This design was run with a modified .lib file in place of the original IHP SG13G2 PDK's. Gate delays, capacitances and power were changed (see the excerpt below), so these are not the results of the original IHP SG13G2. The PDK's .lef, .gds and wire RC files are unchanged.

## config.mk

```make
export PLATFORM = ihp-sg13g2
export DESIGN_NAME = divider
export DESIGN_NICKNAME = d
export VERILOG_FILES = /design/src/rtl/divider_pkg.sv /design/src/rtl/divider_step.sv /design/src/rtl/divider.sv
export SDC_FILE = /design/constraint.sdc
export NUM_CORES = 1
export LEC_CHECK = 0
export BUFFER_PORTS_ARGS = -buffer_cell sg13g2_buf_2
export CAP_MARGIN = 10
export CORE_ASPECT_RATIO = 0.7
export CORE_MARGIN = 20
export CORE_UTILIZATION = 59
export CTS_BUF_LIST = sg13g2_buf_4 sg13g2_buf_8 sg13g2_buf_16
export CTS_CLUSTER_SIZE = 8
export DETAILED_ROUTE_END_ITERATION = 16
export LIB_FILES = /design/modified/sg13g2_stdcell_typ_1p20V_25C.lib
export MAX_ROUTING_LAYER = Metal4
export PLACE_DENSITY = 0.83
export SYNTH_ARGS = -nofsm -noshare
export SYNTH_HDL_FRONTEND = slang
export SYNTH_SLANG_ARGS = --single-unit
export TNS_END_PERCENT = 50
```

## constraint.sdc

```tcl
create_clock -name clk -period 3.9 [get_ports clk]
set_clock_uncertainty 0.15 [all_clocks]
set_input_delay 0.78 -clock clk [delete_from_list [all_inputs] [get_ports clk]]
set_output_delay 0.78 -clock clk [all_outputs]
set_load 0.03 [all_outputs]
```

## src/rtl/divider_pkg.sv

```systemverilog
// divider_pkg: shared state encoding and sizing helpers for the
// sequential radix-2 restoring divider.
package divider_pkg;

  typedef enum logic [1:0] {
    IDLE = 2'd0,
    BUSY = 2'd1,
    DONE = 2'd2
  } state_t;

  localparam int DEFAULT_WIDTH = 32;

  function automatic int cnt_width(input int w);
    return $clog2(w + 1);
  endfunction

  localparam int CNT_W = cnt_width(DEFAULT_WIDTH);

endpackage

```

## src/rtl/divider_step.sv

```systemverilog
// divider_step: one combinational restoring step, shifting in the
// next dividend bit and producing one quotient bit.
module divider_step #(
  parameter int WIDTH = 32
) (
  input  logic [WIDTH-1:0] partial_rem,
  input  logic             dividend_bit,
  input  logic [WIDTH-1:0] divisor,
  output logic [WIDTH-1:0] new_rem,
  output logic             quotient_bit
);

  logic [WIDTH:0] shifted;
  logic           borrow;

  assign shifted = {partial_rem, dividend_bit};

  // A borrow occurs when the shifted remainder is below the divisor.
  // Without a borrow the true difference is < divisor, so it fits in
  // WIDTH bits and modular subtraction of the low bits is exact.
  always_comb begin
    borrow       = (shifted < {1'b0, divisor});
    quotient_bit = ~borrow;
    new_rem      = shifted[WIDTH-1:0];
    if (!borrow)
      new_rem = shifted[WIDTH-1:0] - divisor;
  end

endmodule

```

## src/rtl/divider.sv

```systemverilog
// divider: start/done sequential unsigned divider, one quotient bit
// per clock. Optional div_by_zero flag under DIVIDER_DIV0_FLAG_EN.
module divider
  import divider_pkg::*;
#(
  parameter int WIDTH = DEFAULT_WIDTH
) (
  input  logic             clk,
  input  logic             rst,
  input  logic             start,
  input  logic [WIDTH-1:0] dividend,
  input  logic [WIDTH-1:0] divisor,
`ifdef DIVIDER_DIV0_FLAG_EN
  output logic             div_by_zero,
`endif
  output logic             done,
  output logic [WIDTH-1:0] quotient,
  output logic [WIDTH-1:0] remainder
);

  localparam int CW = cnt_width(WIDTH);

  state_t           state;
  logic [CW-1:0]    cnt;
  logic [WIDTH-1:0] dvd_sh;
  logic [WIDTH-1:0] dvs;
  logic [WIDTH-1:0] prem;
  logic [WIDTH-1:0] new_rem;
  logic [WIDTH-1:0] q_next;
  logic             q_bit;

  divider_step #(
    .WIDTH(WIDTH)
  ) u_step (
    .partial_rem (prem),
    .dividend_bit(dvd_sh[WIDTH-1]),
    .divisor     (dvs),
    .new_rem     (new_rem),
    .quotient_bit(q_bit)
  );

  // Dividend bits shift out the top while quotient bits fill the bottom.
  assign q_next = {dvd_sh[WIDTH-2:0], q_bit};

  // Control FSM and datapath registers; results load only entering DONE.
  always_ff @(posedge clk) begin
    if (rst) begin
      state     <= IDLE;
      cnt       <= '0;
      dvd_sh    <= '0;
      dvs       <= '0;
      prem      <= '0;
      done      <= 1'b0;
      quotient  <= '0;
      remainder <= '0;
`ifdef DIVIDER_DIV0_FLAG_EN
      div_by_zero <= 1'b0;
`endif
    end else begin
      unique case (state)
        IDLE: begin
          done <= 1'b0;
          if (start) begin
            dvd_sh <= dividend;
            dvs    <= divisor;
            prem   <= '0;
            cnt    <= CW'(WIDTH);
            state  <= BUSY;
          end
        end
        BUSY: begin
          dvd_sh <= q_next;
          prem   <= new_rem;
          cnt    <= cnt - CW'(1);
          if (cnt == CW'(1)) begin
            state     <= DONE;
            done      <= 1'b1;
            quotient  <= q_next;
            remainder <= new_rem;
`ifdef DIVIDER_DIV0_FLAG_EN
            div_by_zero <= (dvs == '0);
`endif
          end
        end
        DONE: begin
          done  <= 1'b0;
          state <= IDLE;
        end
        default: begin
          done  <= 1'b0;
          state <= IDLE;
        end
      endcase
    end
  end

endmodule

```

## ihp-sg13g2_excerpts/config.mk

```make
# Excerpt of ihp-sg13g2/config.mk
# A value set with ?= is a default, which the design's own settings replace.
export DONT_USE_CELLS += \
sg13g2_lgcp_1 \
sg13g2_sighold \
sg13g2_slgcp_1 \
sg13g2_dfrbp_2
export IO_PLACER_V ?= Metal2
export IO_PLACER_H ?= Metal3
export MIN_ROUTING_LAYER    ?= Metal2
export MAX_ROUTING_LAYER    ?= Metal5
```

## ihp-sg13g2_excerpts/tech.lef

```lef
# Excerpt of ihp-sg13g2/lef/sg13g2_tech.lef
LAYER Metal1
  TYPE ROUTING ;
  DIRECTION HORIZONTAL ;
  PITCH 0.42 ;
  WIDTH 0.16 ;
END Metal1
LAYER Metal2
  TYPE ROUTING ;
  DIRECTION VERTICAL ;
  PITCH 0.48 ;
  WIDTH 0.20 ;
END Metal2
LAYER Metal3
  TYPE ROUTING ;
  DIRECTION HORIZONTAL ;
  PITCH 0.42 ;
  WIDTH 0.20 ;
END Metal3
LAYER Metal4
  TYPE ROUTING ;
  DIRECTION VERTICAL ;
  PITCH 0.48 ;
  WIDTH 0.20 ;
END Metal4
LAYER Metal5
  TYPE ROUTING ;
  DIRECTION HORIZONTAL ;
  PITCH 0.42 ;
  WIDTH 0.20 ;
END Metal5
# Excerpt of ihp-sg13g2/lef/sg13g2_stdcell.lef
SITE CoreSite
  CLASS CORE ;
  SIZE 0.48 BY 3.78 ;
END CoreSite
```

## ihp-sg13g2_excerpts/setRC.tcl

```tcl
# Excerpt of ihp-sg13g2/setRC.tcl
# kohm/um and pF/um, for estimates until the routed wires are extracted.
set_layer_rc -layer Metal2 -resistance 2.53519E-03 -capacitance 1.69121E-04
set_layer_rc -layer Metal3 -resistance 1.54329E-03 -capacitance 1.82832E-04
set_layer_rc -layer Metal4 -resistance 6.31424E-04 -capacitance 1.66454E-04
set_layer_rc -layer Metal5 -resistance 6.84051E-04 -capacitance 8.57431E-05
set_wire_rc -signal -resistance 2.07259E-03 -capacitance 1.73072E-04
set_wire_rc -clock -resistance 2.48603E-03 -capacitance 1.44812E-04
```

## ihp-sg13g2_excerpts/modified/cells.lib

```liberty
/* Modified .lib (not the original IHP SG13G2 values) */
/* Excerpt of the modified library that the flow read. It holds, for a selection of cell families,
   the type with the most total area after synthesis of the first run. It also covers part of the
   worst setup path after layout of the first run. Some of that path's arcs have their delay table,
   with only the index points near the path's slews and loads. Of an arc's conditions, only those
   that set its delay on the path are kept. Further tables are examples, with their first few index
   points only. Other cells, attributes and tables are omitted. */
/* /design/modified/sg13g2_stdcell_typ_1p20V_25C.lib (modified) */
library (sg13g2_stdcell_typ_1p20V_25C) {
  delay_model : table_lookup;
  capacitive_load_unit (1,pf);
  leakage_power_unit : "1pW";
  time_unit : "1ns";
  voltage_unit : "1V";
  input_threshold_pct_fall : 50;
  input_threshold_pct_rise : 50;
  nom_voltage : 1.2;
  output_threshold_pct_fall : 50;
  output_threshold_pct_rise : 50;
  slew_lower_threshold_pct_fall : 20;
  slew_lower_threshold_pct_rise : 20;
  slew_upper_threshold_pct_fall : 80;
  slew_upper_threshold_pct_rise : 80;
  power_lut_template (POWER_7x7ds1) {
    variable_1 : input_transition_time;
    variable_2 : total_output_net_capacitance;
  }
  lu_table_template (TIMING_DELAY_7x7ds1) {
    variable_1 : input_net_transition;
    variable_2 : total_output_net_capacitance;
  }
  power_lut_template (passive_POWER_7x1ds1) {
    variable_1 : input_transition_time;
  }
  cell (sg13g2_a21oi_1) {
    area : 9.072;
    cell_leakage_power : 116.767;
    pin (Y) {
      direction : "output";
      function : "!((A1*A2)+B1)";
      internal_power () {
        related_pin : "B1";
        rise_power (POWER_7x7ds1) {
          index_1 ("0.0186, 0.0966");
          index_2 ("0.001, 0.0234, 0.039");
          values ( \
            "0.00158744, 0.00190417, 0.00187495", \
            "0.00154536, 0.00172801, 0.00176201" \
          );
        }
      }
    }
    pin (A1) {
      direction : "input";
      capacitance : 0.00349615;
    }
    pin (A2) {
      direction : "input";
      capacitance : 0.00353741;
    }
    pin (B1) {
      direction : "input";
      capacitance : 0.00333882;
    }
  }
  cell (sg13g2_a221oi_1) {
    area : 14.5152;
    pin (Y) {
      direction : "output";
      function : "!((A1*A2)+(B1*B2)+C1)";
      timing () {
        related_pin : "B1";
        timing_sense : negative_unate;
        timing_type : combinational;
        when : "(A1 * !A2 * B2 * !C1)";
        cell_rise (TIMING_DELAY_7x7ds1) {
          index_1 ("0.0186, 0.0966");
          index_2 ("0.001, 0.0234, 0.039");
          values ( \
            "0.100207, 0.311044, 0.455476", \
            "0.12821, 0.342248, 0.487307" \
          );
        }
      }
    }
    pin (A1) {
      direction : "input";
      capacitance : 0.0034412;
    }
    pin (A2) {
      direction : "input";
      capacitance : 0.00348287;
    }
    pin (B1) {
      direction : "input";
      capacitance : 0.00339245;
    }
    pin (B2) {
      direction : "input";
      capacitance : 0.00350388;
    }
    pin (C1) {
      direction : "input";
      capacitance : 0.00331284;
    }
  }
  cell (sg13g2_and2_1) {
    area : 9.072;
    cell_leakage_power : 156.875;
    pin (X) {
      direction : "output";
      function : "(A*B)";
      timing () {
        related_pin : "A";
        timing_sense : positive_unate;
        timing_type : combinational;
        cell_rise (TIMING_DELAY_7x7ds1) {
          index_1 ("0.0186, 0.0966");
          index_2 ("0.001, 0.0234, 0.039");
          values ( \
            "0.0669605, 0.136433, 0.180573", \
            "0.0994721, 0.169927, 0.213991" \
          );
        }
      }
    }
    pin (A) {
      direction : "input";
      capacitance : 0.00226288;
    }
    pin (B) {
      direction : "input";
      capacitance : 0.00225715;
    }
  }
  cell (sg13g2_buf_1) {
    area : 7.2576;
    cell_leakage_power : 159.96;
    pin (X) {
      direction : "output";
      function : "A";
      timing () {
        related_pin : "A";
        timing_sense : positive_unate;
        timing_type : combinational;
        cell_fall (TIMING_DELAY_7x7ds1) {
          index_1 ("0.0966, 0.174");
          index_2 ("0.039, 0.0648");
          values ( \
            "0.297503, 0.394002", \
            "0.333517, 0.430273" \
          );
        }
      }
    }
    pin (A) {
      direction : "input";
      capacitance : 0.00203705;
    }
  }
  cell (sg13g2_dfrbpq_1) {
    area : 48.9888;
    cell_leakage_power : 638.145;
    pin (Q) {
      direction : "output";
      function : "IQ";
      timing () {
        related_pin : "CLK";
        timing_sense : non_unate;
        timing_type : rising_edge;
        cell_fall (TIMING_DELAY_7x7ds1) {
          index_1 ("0.0186, 0.0966, 0.174");
          index_2 ("0.001, 0.0234");
          values ( \
            "0.141942, 0.192389", \
            "0.176542, 0.227105", \
            "0.199803, 0.250338" \
          );
        }
      }
    }
    pin (CLK) {
      direction : "input";
      capacitance : 0.00268659;
      internal_power () {
        rise_power (passive_POWER_7x1ds1) {
          index_1 ("0.0186, 0.0966, 0.174");
          values ( \
            "0.00850604, 0.00820859, 0.00822891" \
          );
        }
      }
    }
    pin (D) {
      direction : "input";
      capacitance : 0.00137703;
    }
    pin (RESET_B) {
      direction : "input";
      capacitance : 0.00493406;
    }
    ff (IQ,IQN) {
      clear : "RESET_B'";
      clocked_on : "CLK";
      next_state : "D";
    }
  }
  cell (sg13g2_inv_1) {
    area : 5.4432;
    cell_leakage_power : 53.5527;
    pin (Y) {
      direction : "output";
      function : "!(A)";
      timing () {
        related_pin : "A";
        timing_sense : negative_unate;
        timing_type : combinational;
        cell_rise (TIMING_DELAY_7x7ds1) {
          index_1 ("0.0186, 0.0966, 0.174");
          index_2 ("0.001, 0.0234");
          values ( \
            "0.0341374, 0.140929", \
            "0.0661234, 0.211449", \
            "0.0821024, 0.26731" \
          );
        }
      }
    }
    pin (A) {
      direction : "input";
      capacitance : 0.00332624;
    }
  }
  cell (sg13g2_mux2_1) {
    area : 18.144;
    cell_leakage_power : 206.925;
    pin (X) {
      direction : "output";
      function : "(!S*A0)+(S*A1)";
      timing () {
        related_pin : "A0";
        timing_sense : positive_unate;
        timing_type : combinational;
        cell_rise (TIMING_DELAY_7x7ds1) {
          index_1 ("0.0186, 0.0966");
          index_2 ("0.001, 0.0234, 0.039");
          values ( \
            "0.105757, 0.200291, 0.259712", \
            "0.153296, 0.248276, 0.307826" \
          );
        }
      }
    }
    pin (A0) {
      direction : "input";
      capacitance : 0.00330885;
    }
    pin (A1) {
      direction : "input";
      capacitance : 0.00343269;
    }
    pin (S) {
      direction : "input";
      capacitance : 0.00600987;
    }
  }
  cell (sg13g2_nand2_1) {
    area : 7.2576;
    cell_leakage_power : 73.121;
    pin (Y) {
      direction : "output";
      function : "!(A*B)";
      internal_power () {
        related_pin : "B";
        rise_power (POWER_7x7ds1) {
          index_1 ("0.0186, 0.0966, 0.174");
          index_2 ("0.001, 0.0234");
          values ( \
            "0.00120843, 0.00129983", \
            "0.00111393, 0.0012155", \
            "0.001186, 0.0011773" \
          );
        }
      }
    }
    pin (A) {
      direction : "input";
      capacitance : 0.00279935;
    }
    pin (B) {
      direction : "input";
      capacitance : 0.00288878;
    }
  }
  cell (sg13g2_nand2b_2) {
    area : 14.5152;
    pin (Y) {
      direction : "output";
      function : "!(!A_N*B)";
      timing () {
        related_pin : "A_N";
        timing_sense : positive_unate;
        timing_type : combinational;
        cell_fall (TIMING_DELAY_7x7ds1) {
          index_1 ("0.0186, 0.0966, 0.174");
          index_2 ("0.001, 0.0468");
          values ( \
            "0.120425, 0.269173", \
            "0.175013, 0.324082", \
            "0.212411, 0.363314" \
          );
        }
      }
    }
    pin (A_N) {
      direction : "input";
      capacitance : 0.00213369;
    }
    pin (B) {
      direction : "input";
      capacitance : 0.00544719;
    }
  }
  cell (sg13g2_nor2_1) {
    area : 7.2576;
    cell_leakage_power : 114.434;
    pin (Y) {
      direction : "output";
      function : "!(A+B)";
    }
    pin (A) {
      direction : "input";
      capacitance : 0.00310149;
    }
    pin (B) {
      direction : "input";
      capacitance : 0.00297744;
    }
  }
  cell (sg13g2_nor2_2) {
    area : 10.8864;
    pin (Y) {
      direction : "output";
      function : "!(A+B)";
      timing () {
        related_pin : "B";
        timing_sense : negative_unate;
        timing_type : combinational;
        cell_rise (TIMING_DELAY_7x7ds1) {
          index_1 ("0.0966, 0.174, 0.3294");
          index_2 ("0.001, 0.0234");
          values ( \
            "0.0696396, 0.179877", \
            "0.0838971, 0.218178", \
            "0.10367, 0.276746" \
          );
        }
      }
    }
    pin (A) {
      direction : "input";
      capacitance : 0.00591939;
    }
    pin (B) {
      direction : "input";
      capacitance : 0.00571641;
    }
  }
  cell (sg13g2_o21ai_1) {
    area : 9.072;
    cell_leakage_power : 98.7792;
    pin (Y) {
      direction : "output";
      function : "!((A1+A2)*B1)";
      timing () {
        related_pin : "A2";
        timing_sense : negative_unate;
        timing_type : combinational;
        cell_rise (TIMING_DELAY_7x7ds1) {
          index_1 ("0.0186, 0.0966");
          index_2 ("0.001, 0.0234");
          values ( \
            "0.0924044, 0.341855", \
            "0.138878, 0.398147" \
          );
        }
      }
    }
    pin (A1) {
      direction : "input";
      capacitance : 0.00343898;
    }
    pin (A2) {
      direction : "input";
      capacitance : 0.00340741;
    }
    pin (B1) {
      direction : "input";
      capacitance : 0.00327382;
    }
  }
  cell (sg13g2_or2_1) {
    area : 9.072;
    cell_leakage_power : 163.151;
    pin (X) {
      direction : "output";
      function : "(A+B)";
    }
    pin (A) {
      direction : "input";
      capacitance : 0.00266625;
    }
    pin (B) {
      direction : "input";
      capacitance : 0.00248089;
    }
  }
  cell (sg13g2_or4_1) {
    area : 14.5152;
    pin (X) {
      direction : "output";
      function : "(A+B+C+D)";
      timing () {
        related_pin : "B";
        timing_sense : positive_unate;
        timing_type : combinational;
        cell_rise (TIMING_DELAY_7x7ds1) {
          index_1 ("0.174, 0.3294, 0.6408");
          index_2 ("0.001, 0.0234, 0.039");
          values ( \
            "0.17194, 0.259903, 0.315136", \
            "0.223887, 0.315145, 0.369894", \
            "0.297651, 0.397365, 0.452087" \
          );
        }
      }
    }
    pin (A) {
      direction : "input";
      capacitance : 0.00279488;
    }
    pin (B) {
      direction : "input";
      capacitance : 0.00269692;
    }
    pin (C) {
      direction : "input";
      capacitance : 0.00266154;
    }
    pin (D) {
      direction : "input";
      capacitance : 0.00257287;
    }
  }
  cell (sg13g2_tiehi) {
    area : 7.2576;
    cell_leakage_power : 72.002;
    pin (L_HI) {
      direction : "output";
      function : "1";
    }
  }
  cell (sg13g2_xnor2_1) {
    area : 14.5152;
    cell_leakage_power : 253.197;
    pin (Y) {
      direction : "output";
      function : "!(A^B)";
      timing () {
        related_pin : "B";
        timing_sense : non_unate;
        timing_type : combinational;
        cell_fall (TIMING_DELAY_7x7ds1) {
          index_1 ("0.0186, 0.0966");
          index_2 ("0.001, 0.0234");
          values ( \
            "0.0471428, 0.154863", \
            "0.0763096, 0.196131" \
          );
        }
      }
    }
    pin (A) {
      direction : "input";
      capacitance : 0.0053407;
    }
    pin (B) {
      direction : "input";
      capacitance : 0.00483389;
    }
  }
}
```

The following results are with the modified .lib, not the original.
**Yosys cells after proc, flatten, opt, wreduce, memory -nomap -nowiden**

Index checks and enable logic that the tools add are counted.

- ROM bits: 0
- Output and inout port bits: 65
- Logic and storage cells: 34
- Bits in latches: 0
- Memories kept: 0
- Memory bits (writable): 0
- Register bits: 169

- Bitwise operators: 2
- Multiplexer cells: 10
- Shifts and indexed selects: 0
- Eq/ne operators: 4
- Reduce and logical (&&, ||, !) cells: 7
- Order comparisons: 1
- Divide/modulo/power cells: 0
- $mul: 0
- Add/subtract/negate cells: 2

Operators by type and width:

| kind | number |
|---|---|
| one-hot mux 32 bit (2 select lines) | 2 |
| 2-to-1 mux 32 bit | 3 |
| < comparator 33 x 32 -> 1 bit | 1 |
| subtractor 32 bit | 1 |
| one-hot mux 6 bit (2 select lines) | 1 |
| AND reduction 2 bit | 4 |
| equality test 6 x 1 -> 1 bit (second input constant) | 1 |
| 2-to-1 mux 6 bit | 1 |
| subtractor 6 x 1 -> 6 bit (second input constant) | 1 |
| 2-to-1 mux 2 bit | 2 |
| inequality test 2 bit (second input constant) | 2 |
| one-hot mux 2 bit (2 select lines) | 1 |
| equality test 2 x 1 -> 1 bit (second input constant) | 1 |
| logical NOT 2 bit | 1 |
| NOT 1 bit | 2 |
| nonzero test 2 bit | 1 |
| OR reduction 2 bit | 1 |

**Depth between registers and ports, before layout**

Gate-level depths: netlist of the first run.

- Word-level depth: 3
- Depth in mapped cells: 16

**By module**

Synthesis of the first run repeated with hierarchy kept, for this count alone.

- Cell total of the unflattened synthesis: 1182
- Area total of the unflattened synthesis: 18281.1 µm²

Modules (own cells, without submodules):

| module | times used | cells each | area each (µm²) | seq. area each (µm²) |
|---|---|---|---|---|
| divider | 1 | 793 | 14298.7 | 8279.1 |
| divider_step | 1 | 389 | 3982.4 | 0.0 |

**Least setup slack after synthesis of the first run**

Ideal clock, no wire load.

- Kind: register to register
- From: register dvs[1]
- To: register remainder[20]
- Stages on the path, launching flop included: 15
- Arrival: 2681 ps
- Clock period less this slack: 2947 ps
- Setup time: 116 ps
- Path slack: 953 ps
- Cells stage by stage: dfrbpq_1 -> nand2b_2 -> a221oi_1 -> o21ai_1 -> buf_4 -> a221oi_1 -> or4_1 -> buf_8 -> nand4_1 -> a21o_1 -> buf_4 -> buf_16 -> o21ai_1 -> nand3_1 -> nor2b_1

- Word-level cells in the longest chain between the ends: 2

RTL lines:

| what | RTL line | source |
|---|---|---|
| start, declared | divider.sv:26 | `logic [WIDTH-1:0] dvs;` |
| start signal, assigned | divider.sv:65 | `dvs <= divisor;` |
| subtractor 32 bit / < comparator 33 x 32 -> 1 bit (equally long branches) | divider_step.sv:26, divider_step.sv:22 |  |
| 2-to-1 mux 32 bit * | divider_step.sv:25 | `if (!borrow)` |
| end signal, assigned | divider.sv:79 | `remainder <= new_rem;` |
| end, declared | divider.sv:18 | `output logic [WIDTH-1:0] remainder` |

Every way passes the cells marked *; elsewhere a longest branch is shown, timed or not.
A chain may end at the register's enable or synchronous reset.

**Final worst setup path of the first run**

- From: register dvs[1]
- To: register prem[24]

- Word-level cells in the longest chain between the ends: 3

RTL lines:

| what | RTL line | source |
|---|---|---|
| subtractor 32 bit / < comparator 33 x 32 -> 1 bit (equally long branches) | divider_step.sv:26, divider_step.sv:22 |  |
| 2-to-1 mux 32 bit * | divider_step.sv:25 |  |
| one-hot mux 32 bit (2 select lines) * | divider.sv:60 | `unique case (state)` |
| end signal, assigned | divider.sv:73 | `prem <= new_rem;` |
| end, declared | divider.sv:27 | `logic [WIDTH-1:0] prem;` |

Marks and branches as above.

**The excerpt's cells in the synthesized netlist of the first run**

Instances and area:

| library cell | number | area (µm²) |
|---|---|---|
| dfrbpq_1 | 169 | 8279.1 |
| nand2_1 | 246 | 1785.4 |
| a21oi_1 | 182 | 1651.1 |
| o21ai_1 | 96 | 870.9 |
| buf_1 | 91 | 660.4 |
| nor2_1 | 81 | 587.9 |
| xnor2_1 | 40 | 580.6 |
| a221oi_1 | 13 | 188.7 |
| inv_1 | 32 | 174.2 |
| and2_1 | 10 | 90.7 |
| or2_1 | 5 | 45.4 |
| or4_1 | 3 | 43.5 |
| mux2_1 | 2 | 36.3 |
| nand2b_2 | 1 | 14.5 |
| nor2_2 | 1 | 10.9 |
| tiehi | 1 | 7.3 |
| types not in the excerpt (23) | 245 | 2681.3 |
| all cells | 1218 | 17708.1 |

**Slew, load and delay along the final worst setup path of the first run**

With extracted wires. A load is pins plus wire; the timer also models wire resistance, so a delay can differ from the table's value at that load.

- Kind: register to register
- Launch clock arrival: 0.6590 ns

Arc by arc:

| library cell | timing arc | edge in and out | input wire delay (ns) | input slew (ns) | fanout | load (pF) | arc delay (ns) |
|---|---|---|---|---|---|---|---|
| dfrbpq_1 | CLK to Q | rise to fall | 0.0000 | 0.0560 | 4 | 0.0154 | 0.1910 |
| nand2b_2 | A_N to Y | fall to fall | 0.0000 | 0.0508 | 2 | 0.0096 | 0.1709 |
| a221oi_1 | B1 to Y | fall to rise | 0.0001 | 0.0737 | 3 | 0.0131 | 0.2349 |
| o21ai_1 | A1 to Y | rise to fall | 0.0001 | 0.2340 | 7 | 0.0297 | 0.4004 |
| a221oi_1 | A2 to Y | fall to rise | 0.0004 | 0.3213 | 5 | 0.0220 | 0.4199 |
| or4_1 | B to X | rise to rise | 0.0004 | 0.3575 | 7 | 0.0255 | 0.3298 |
| nand4_1 | B to Y | rise to fall | 0.0004 | 0.1418 | 3 | 0.0142 | 0.3150 |
| a21o_1 | A1 to X | fall to fall | 0.0000 | 0.2986 | 8 | 0.0428 | 0.2933 |
| buf_1 | A to X | fall to fall | 0.0004 | 0.1504 | 8 | 0.0408 | 0.3292 |
| nor2_2 | B to Y | fall to rise | 0.0004 | 0.2215 | 1 | 0.0053 | 0.1181 |
| mux2_1 | A0 to X | rise to rise | 0.0001 | 0.0964 | 1 | 0.0055 | 0.1722 |
| xnor2_1 | B to Y | rise to fall | 0.0000 | 0.0552 | 2 | 0.0090 | 0.1014 |
| o21ai_1 | A2 to Y | fall to rise | 0.0001 | 0.0845 | 1 | 0.0018 | 0.1412 |

- Arrival: 3.8788 ns
- Data required time: 4.2719 ns
- Path slack: 0.3932 ns

The following results are with the modified .lib, not the original.
==> impl_metrics.toml, run 1 <==
[grt]
metal3_usage = 0.1744
grt-busiest-layer = "Metal2"
grt-ovfl-total = 0
antenna_found_initial = 0
globalRouteTotalUtil = 0.1499
grt_max_degree = 17
grtUsagemetal2 = 0.2657
grt_first_pass_wirelength_um = 58770
grt_use_metal4 = 0.001948
grt_pass1_vias = 9025

[floorplan]
core_area_um2 = 28930
die_area_um2 = 45700
start_util = 0.6120
row_count = 37
tapcell.inserted = 0
die_x_um = 247.1
ioPinCount = 132
die_h_um = 185.0

[sta]
fin_crit_ns = 3.507
rsz0062_at_grt = "false"
worst_slew_pin_slew_ns = 0.6310
slew_headroom = 0.7484
min_period_over_period = 0.8992
final_hold_viol_count = 0
slew_viol_final = 0
drv_fanout = 1
final.setup.tns_ns = 0
timing.final.ws_setup_ns = 0.3932
fmax_ghz = 0.2852
finalSetupViolCount = 0

[clock_network]
clock_path_buffers = 3
cts_resized = 0
cts_tree = "done"
cts-root-buf = "buf_8"
h-tree-depth = 5
cts-buffers-inserted = 49
cts.sinks = 169
holdBufCountCts = 0
cts_setup_buffers = 0
clkSlewWorstSetupHoldPaths_ns = 0.06
worstSkewPairLatency_ns = 0.66

[outcome]
status = "finished with violations"
violations = "max-fanout violations"

[flow_run]
cap_violations = 0

[routing]
wl_metal2_um = 19150
dr_wl_metal3_um = 16830
drt_iter0_markers = 446
num_vias = 8853
dr_wl_metal4_um = 1236
drcViolationCount = 0
first_pass_iters = 5
ant_nets = 0
vias_per_cell = 5.726
wl_um = 37220
wire_per_inst_um = 24.07

[synthesis]
ys_seq_elements = 169
yosys-top-cells-area = "dfrbpq_1 47%, nand2_1 10%, a21oi_1 9.3%"
ys.flop_type = "dfrbpq_1"
ys_types = 39
yosys.area.top_type = "dfrbpq_1"
yosysSeqAreaShare = 0.4675
syn_inst = 1218
ys_warn_count = 1
syn_area_per_cell_um2 = 14.54
synth_area_um2 = 17710
yosysTopAreaCellShare = 0.4675

[place]
dp_hpwl_um = 28990
placed_cell_area_um2 = 19700
place_ws_ns = 0.4480
port_buffers = 131
gp_congestion = 0.6295

[worst_setup_path]
crit_chain = "nand2b_2, a221oi_1, o21ai_1, a221oi_1, or4_1, nand4_1, a21o_1, buf_1, nor2_2, mux2_1, xnor2_1, o21ai_1"
rr_startpoint = "dvs[1]"
endpoint_kind = "register"
startpoint = "dvs[1]"
cp_max_fo = 8
critPathLaunchType = "register"
worst_ep_required_time_ns = 4.27
worstPathArrival_ns = 3.88
slowest_stage = "a221oi_1"
reg2reg_slack_ns = 0.39
worstReg2RegEnd = "prem[24]"
endpoint = "prem[24]"
reg2reg_depth = 12
crit_type = "register to register"
critPathMaxStageDelay_ns = 0.42

[finish]
n_antenna_cell = 0
final_area_um2 = 21250
final_nets = 1606
post-route-util = 0.7345
syn_to_final_growth_pct = 20.01
drive_gt1_frac = 0.1235
layout_commonest_cell = "nand2_1"
layout_common_cells = "246 x nand2_1, 182 x a21oi_1, 169 x dfrbpq_1, 169 x tiehi, 133 x buf_2"

[min_path]
holdCritPathClass = "register to register"

[power_and_ir_drop]
vdd_drop_max_uv = 3941
finalPower_mw = 3.826
power_leakage_nw = 738.7
powerDensity_nw_per_um2 = 180.0
stage by stage:
step	cells	hold slack, ns
after floorplan	1386	0.1358
after global placement	1488	0.1388
after detailed placement	1488	0.1448
after CTS	1546	0.1573
after global routing	1546	0.1622
final	1546	0.1562
worst max-delay path: cells and delay by family, from the launching register on:
kind                   cells  cell delay [ns]
AO/OA/AOI/OAI              5             1.48
XOR/XNOR                   1             0.10
buffers and inverters      1             0.33
flip-flops                 1             0.19
multiplexers               1             0.17
AND/OR/NAND/NOR            4             0.93
worst min-delay path by stage:
stage	start	end	slack (ns)	cells after the start
after global routing	done	done	0.16	1
final	done	done	0.16	1
after detailed placement	done	done	0.14	1
after CTS	done	done	0.16	1
after global placement	done	done	0.14	1
after floorplan	dvs[30]	dvs[30]	0.14	2
state kept, by name, summed over array words and instances (netlist names):
register and count:
cnt 6, dvd_sh 32, dvs 32, quotient 32, state 2, done 1, remainder 32, prem 32
Yosys cell counts, types with 2 or more instances:
master / n
nand2b_1: 45
a22oi_1: 11
nand4_1: 13
dlygate4sd2_1: 2
nand3b_1: 5
buf_4: 12
buf_1: 91
and3_1: 7
inv_1: 32
xor2_1: 15
nor4_1: 5
o21ai_1: 96
nor3_1: 25
and4_1: 4
a21oi_1: 182
nor4_2: 2
or4_1: 3
or2_1: 5
or3_1: 2
a221oi_1: 13
dfrbpq_1: 169
mux2_1: 2
and2_1: 10
nand2_1: 246
xnor2_1: 40
a21o_1: 11
nor2b_1: 36
nor2_1: 81
nand3_1: 29
buf_8: 4
buf_2: 12
cell families after synthesis:
kind of cell / share of synthesized area
AO/OA/AOI/OAI: 0.1685
XOR/XNOR: 0.04508
AND/OR/NAND/NOR: 0.2438
other: 0.0004098
flip-flops: 0.4675
buffers and inverters: 0.07265
multiplexers: 0.002049
cell type report:
cell class,instances,area [um2]
Inverter,32,174.2
Sequential cell,169,8279
Fill cell,1352,7682
Clock buffer,49,1504
Tie cell,169,1227
Clock inverter,9,48.99
Timing Repair Buffer,224,1883
Multi-Input combinational cell,894,8136
power breakdown:
group	internal (mW)	switching, mW	total [mW]
Combinational	0.161	0.346	0.508
Clock	0.829	0.567	1.40
Sequential	1.87	0.0515	1.92
Total	2.86	0.965	3.83
metal layers:
metal   vias up  part of all wire
Metal5        -                 0
Metal4        0             0.033
Metal3      236              0.45
Metal2     3962              0.51
Metal1     4655                 -
No activity file was read; power rests on OpenSTA's default activity.
==> run 2, diff against run 1 <==
- PLACE_DENSITY: 0.83 -> 0.82
- SYNTH_HIERARCHICAL: not set -> 1
The following results are with the modified .lib, not the original.
==> run 2 against run 1 <==
  * The flow still finishes with violations (max-fanout violations)
  * First-iteration DRC count decreased by 4.7%
  * Clock power about the same
  * Cell area rose by 2.9%
  * Via count up 0.43%
  * Power up 22%
  * Worst hold slack worse by 0.011 ns
  * Sequential cell count unchanged
  * Critical endpoint is now remainder[0]
  * Largest cell class is now multi-input gates
  * Largest power group unchanged
==> impl_metrics.toml, run 2 <==
[finish]
final_cells = 1557
final_nets = 1617
post-route-util = 0.7257
syn_to_final_growth_pct = 19.60
layout_common_cells = "172 x nand2_1, 169 x tiehi, 163 x dfrbpq_1"
final_area_um2 = 21870
n_antenna_cell = 0
layout_commonest_cell = "nand2_1"
drive_gt1_frac = 0.1869

[sta]
slew_viol_final = 0
drv_fanout = 1
min_period_over_period = 0.9674
final.setup.tns_ns = 0
finalSetupViolCount = 0
slew_headroom = 0.5699
fin_crit_ns = 3.773
fmax_ghz = 0.2651
worst_slew_pin_slew_ns = 1.078
final_hold_viol_count = 0
rsz0062_at_grt = "true"

[clock_network]
holdBufCountCts = 0
clock_path_buffers = 3
cts-buffers-inserted = 49
worstSkewPairLatency_ns = 0.67
cts-root-buf = "buf_8"
cts_tree = "done"
h-tree-depth = 5
cts.sinks = 169
clkSlewWorstSetupHoldPaths_ns = 0.05

[grt]
grt_first_pass_wirelength_um = 58310
grt_max_degree = 17
grtUsagemetal2 = 0.2539
grt-ovfl-total = 0
grt_pass1_vias = 9153
metal3_usage = 0.1673
grt_use_metal4 = 0.0009158
grt-busiest-layer = "Metal2"
antenna_found_initial = 0
globalRouteTotalUtil = 0.1427

[routing]
num_vias = 8891
wl_um = 36610
ant_nets = 0
drcViolationCount = 0
drt_iter0_markers = 425
wire_per_inst_um = 23.51
vias_per_cell = 5.710
first_pass_iters = 4

[outcome]
violations = "max-fanout violations"
status = "finished with violations"

[synthesis]
yosys-top-cells-area = "dfrbpq_1 45%, nand2_1 6.9%, a21oi_1 6.2%"
synth_commonest_cells = "174 x nand2_1, 169 x dfrbpq_1, 124 x a21oi_1"
ys.flop_type = "dfrbpq_1"
synth-simple-area-share = 0.2522
ys_warn_count = 4
synth_compound_area_frac = 0.1521
ys_seq_elements = 169
synth_area_um2 = 18280
synthXorXnorAreaFrac = 0.05399
yosys.area.top_type = "dfrbpq_1"
muxShareOfSynthArea = 0.0009925
yosysSeqAreaShare = 0.4529
synth_most_common_cell = "nand2_1"
syn_area_per_cell_um2 = 15.47
syn_inst = 1182
synth_comb_area_leader = "simple AND/OR/NAND/NOR gates"
yosysTopAreaCellShare = 0.4529
ys_types = 39

[floorplan]
die_area_um2 = 46890
core_area_um2 = 30130
ioPinCount = 132
row_count = 38
tapcell.inserted = 0
start_util = 0.6068
die_h_um = 187.3
die_x_um = 250.4

[worst_setup_path]
endpoint_kind = "register"
critical_path_buf_inv_count = 3
crit_path_frequent_cell = "o21ai_1"
critPathMaxStageDelay_ns = 0.37
worst_ep_required_time_ns = 4.29
cp_max_fo = 7
worstPathArrival_ns = 4.16
slowest_stage = "o21ai_1"
cp_top_family = "compound AO/OA/AOI/OAI gates"
crit_type = "register to register"
critPathLaunchType = "register"
crit_chain = "nor2b_2, nor3_1, nor4_2, o21ai_1, o21ai_1, buf_2, a21oi_2, o21ai_1, nor2_2, a221oi_1, a22oi_1, buf_8, buf_16, nand2_1, xnor2_1, nand2_2, a21oi_1"

[power_and_ir_drop]
powerDensity_nw_per_um2 = 214.3
vdd_drop_max_uv = 9456
p_sw_frac = 0.3057
power_leakage_nw = 799.6
p_switching_mw = 1.432
clock_power_share = 0.294
p_int_mw = 3.253
p_seq_frac = 0.433
p_comb_frac = 0.273

[place]
port_buffers = 131
dp_cells = 1481
dp_hpwl_um = 28590
placed_cell_area_um2 = 20090
gp_congestion = 0.6384

[flow_run]
cap_violations = 0

[min_path]
holdCritPathClass = "register to register"
## run 2: cell types whose count changed in the layout (fill, tap and decap cells not counted), sizes merged, moves of 4 or more
cell | before | now
a21oi | 183 | 126
o21ai | 96 | 52
and2 | 10 | 41
a21o | 11 | 41
inv | 41 | 70
a221oi | 13 | 28
xnor2 | 40 | 55
buf | 273 | 285
a22oi | 11 | 21
nand2b | 46 | 38
nand3 | 29 | 21
nor2b | 37 | 29
nand3b | 5 | 1
## run 2: worst register-to-register path, stage delays in order (launching register included)
cell and delay (ns):
dfrbpq_1 0.26, nor2b_2 0.23, nor3_1 0.10, nor4_2 0.28, o21ai_1 0.23, o21ai_1 0.22
buf_2 0.25, a21oi_2 0.10, o21ai_1 0.37, nor2_2 0.14, a221oi_1 0.23, a22oi_1 0.18
buf_8 0.21, buf_16 0.14, nand2_1 0.09, xnor2_1 0.23, nand2_2 0.14, a21oi_1 0.11
## run 2: final cells by class
| type | instances | area [um2] |
|---|---|---|
| clock buffer | 49 | 1504 |
| clock inverter | 9 | 48.99 |
| fill | 1418 | 8265 |
| inverter | 61 | 335.7 |
| multi-input combinational | 864 | 8419 |
| sequential | 169 | 8290 |
| tie | 169 | 1227 |
| timing repair buffer | 236 | 2041 |
## run 2: kinds of logic (layout without fill, tap and decap cells)
logic type	after synthesis	after routing
AND/OR/NAND/NOR	527	527
AO/OA/AOI/OAI	268	268
flip-flops	169	169
buffers and inverters	148	355
XOR/XNOR	68	68
other	1	169
multiplexers	1	1
## run 2: power by group through the flow
stage / logic (mW) / clock network [mW] / registers [mW]
floorplan: 0.963 / 0 / 2.01
global placement: 1.13 / 0 / 2.05
detailed placement: 1.16 / 0 / 2.05
CTS: 1.17 / 1.39 / 2.03
global route: 1.41 / 1.47 / 2.04
finish: 1.28 / 1.38 / 2.03
## run 2: per-layer routing
metal,up-vias,wire length [um]
Metal4,0,1009
Metal1,4637,-
Metal5,-,0
Metal2,4054,19360
Metal3,200,16240
## run 2: metrics by stage
step	power (mW)	worst slack [ns]	hold slack (ns)
after floorplan	2.977	0.6560	0.1285
after global placement	3.177	0.2862	0.1367
after detailed placement	3.215	0.1014	0.1419
after CTS	4.589	0.01305	0.1500
after global routing	4.916	-0.1027	0.1521
final	4.686	0.1272	0.1457
## run 2: path summary, 6_finish.rpt
check / start / to / slack, ns / cells past startpoint
max: dvs[6] / remainder[0] / 0.13 / 17
min: dvd_sh[17] / quotient[18] / 0.15 / 2
max reg2reg: dvs[6] / remainder[0] / 0.13 / 17
min reg2reg: dvd_sh[17] / quotient[18] / 0.15 / 2
## run 2: repair_timing
item,4_1_cts,5_1_grt
setup buffers,0,18
resized for setup,0,14
setup endpoints to repair,0,57
==> run 3, diff against run 2 <==
- clock period: 3.9 -> 3.55 ns (I/O delays scaled with it)
The following results are with the modified .lib, not the original.
==> run 3 against run 2 <==
  * The run ends with max-fanout violations, negative setup slack unresolved
  * Utilization increased by 1.0 points
  * Via count increased by 1.3%
  * Clock power increased by 10%
  * Sequential power increased by 9%
  * Non-clock buffer count increased by 27
  * First-iteration DRC count increased by 17%
  * Sequential cell count unchanged
  * Critical endpoint is now remainder[2]
  * Largest power group unchanged
==> impl_metrics.toml, run 3 (synthesis results as in run 2) <==
[power_and_ir_drop]
p_seq_frac = 0.420
clock_power_share = 0.289
power_leakage_nw = 771.4
p_sw_frac = 0.3116
p_switching_mw = 1.644
powerDensity_nw_per_um2 = 238.0
vdd_drop_max_uv = 7348
p_comb_frac = 0.291
p_int_mw = 3.632

[place]
port_buffers = 131
placed_cell_area_um2 = 20250
dp_cells = 1503
gp_congestion = 0.6285
dp_hpwl_um = 28730

[sta]
timing.final.ws_setup_ns = -0.1787
rsz0062_at_grt = "true"
drv_fanout = 1
worst_slew_pin_slew_ns = 0.6535
fmax_ghz = 0.2682
fin_crit_ns = 3.729
min_period_over_period = 1.050
finalSetupViolCount = 62
final_hold_viol_count = 0
slew_headroom = 0.7394
hold-worst-slack_ns = 0.1336
slew_viol_final = 0

[min_path]
holdCritPathClass = "input port to register"

[floorplan]
die_area_um2 = 46890
core_area_um2 = 30130
ioPinCount = 132
tapcell.inserted = 0
die_x_um = 250.4
start_util = 0.6068
row_count = 38
die_h_um = 187.3

[grt]
grt_max_degree = 17
globalRouteTotalUtil = 0.1428
antenna_found_initial = 0
grt-ovfl-total = 0
grt_first_pass_wirelength_um = 58670
grt_pass1_vias = 9172

[worst_setup_path]
slowest_stage = "o21ai_1"
cp_max_fo = 7
critPathLaunchType = "register"
endpoint_kind = "register"
crit_chain = "nor2b_2, nor3_2, nor4_2, o21ai_1, o21ai_1, buf_2, a21oi_2, o21ai_1, buf_1, nor2_1, a221oi_1, a22oi_1, buf_8, buf_1, o21ai_1, xnor2_1, nand2_1, a21oi_1"
worst_ep_required_time_ns = 3.94
cp_top_family = "compound AO/OA/AOI/OAI gates"
critical_path_buf_inv_count = 4
critPathMaxStageDelay_ns = 0.32
worstPathArrival_ns = 4.12
crit_path_frequent_cell = "o21ai_1"
crit_type = "register to register"

[routing]
first_pass_iters = 4
drt_iter0_markers = 499
wire_per_inst_um = 23.45
wl_um = 37140
num_vias = 9005
drcViolationCount = 0
ant_nets = 0
vias_per_cell = 5.685

[flow_run]
cap_violations = 0

[clock_network]
h-tree-depth = 5
cts_tree = "done"
clkSlewWorstSetupHoldPaths_ns = 0.06
worstSkewPairLatency_ns = 0.66
clock_path_buffers = 3
cts-buffers-inserted = 49
cts.sinks = 169
holdBufCountCts = 0
cts-root-buf = "buf_8"

[finish]
drive_gt1_frac = 0.1907
final_nets = 1644
layout_common_cells = "169 x tiehi, 167 x dfrbpq_1, 162 x nand2_1"
syn_to_final_growth_pct = 21.27
n_antenna_cell = 0
final_area_um2 = 22170
fillers = 1432
final_cells = 1584
layout_commonest_cell = "tiehi"

[outcome]
status = "finished with violations"
violations = "max-fanout violations, negative setup slack"
## run 3: area by class of cell
cell class | count | area (um2) | share of cell area
Timing Repair Buffer | 263 | 2259 | 0.1019
Sequential cell | 169 | 8283 | 0.3736
Tie cell | 169 | 1227 | 0.05532
Clock buffer | 49 | 1504 | 0.06785
Multi-Input combinational cell | 864 | 8513 | 0.3840
Clock inverter | 9 | 48.99 | 0.002210
Inverter | 61 | 335.7 | 0.01514
## run 3: layer usage
layer / track usage / wire length (um) / vias to the layer above
Metal1: - / - / 4685
Metal2: 0.2443 / 18960 / 4054
Metal3: 0.1738 / 16910 / 266
Metal4: 0.002473 / 1267 / 0
Metal5: - / 0 / -
## run 3: final timing paths
check | start | endpoint | slack, ns | cells past startpoint
worst min register to register | remainder[4] | remainder[4] | 0.15 | 2
worst max-delay path | dvs[6] | remainder[2] | -0.18 | 18
worst max register to register | dvs[6] | remainder[2] | -0.18 | 18
worst min-delay path | divisor[30] | dvs[30] | 0.13 | 3
## run 3: worst min-delay path: stages
cell     delay, ns
buf_2         0.09
nand2_1       0.05
a21oi_1       0.05
## run 3: what timing repair did
item	in CTS	in global routing
gates resized for setup	4	34
setup buffers	5	18
pin swaps	4	22
setup endpoints to repair	53	63
## run 3: power by group through the flow
stage | combinational, mW | sequential [mW] | clock [mW]
2_1_floorplan | 1.06 | 2.21 | 0
3_3_place_gp | 1.29 | 2.24 | 0
3_5_place_dp | 1.32 | 2.24 | 0
4_1_cts | 1.36 | 2.22 | 1.54
5_1_grt | 1.67 | 2.23 | 1.62
6_report | 1.53 | 2.22 | 1.52
## run 3: through the flow
stage	worst slack (ns)	total power [mW]	utilization	setup TNS, ns
after CTS	0.01232	5.110	0.7256	0
after floorplan	0.3060	3.270	-	0
after detailed placement	-0.1307	3.561	0.6721	-2.026
after global routing	-0.4065	5.525	0.7358	-21.69
after global placement	0.1142	3.525	0.6721	0
final	-0.1787	5.277	0.7358	-6.275
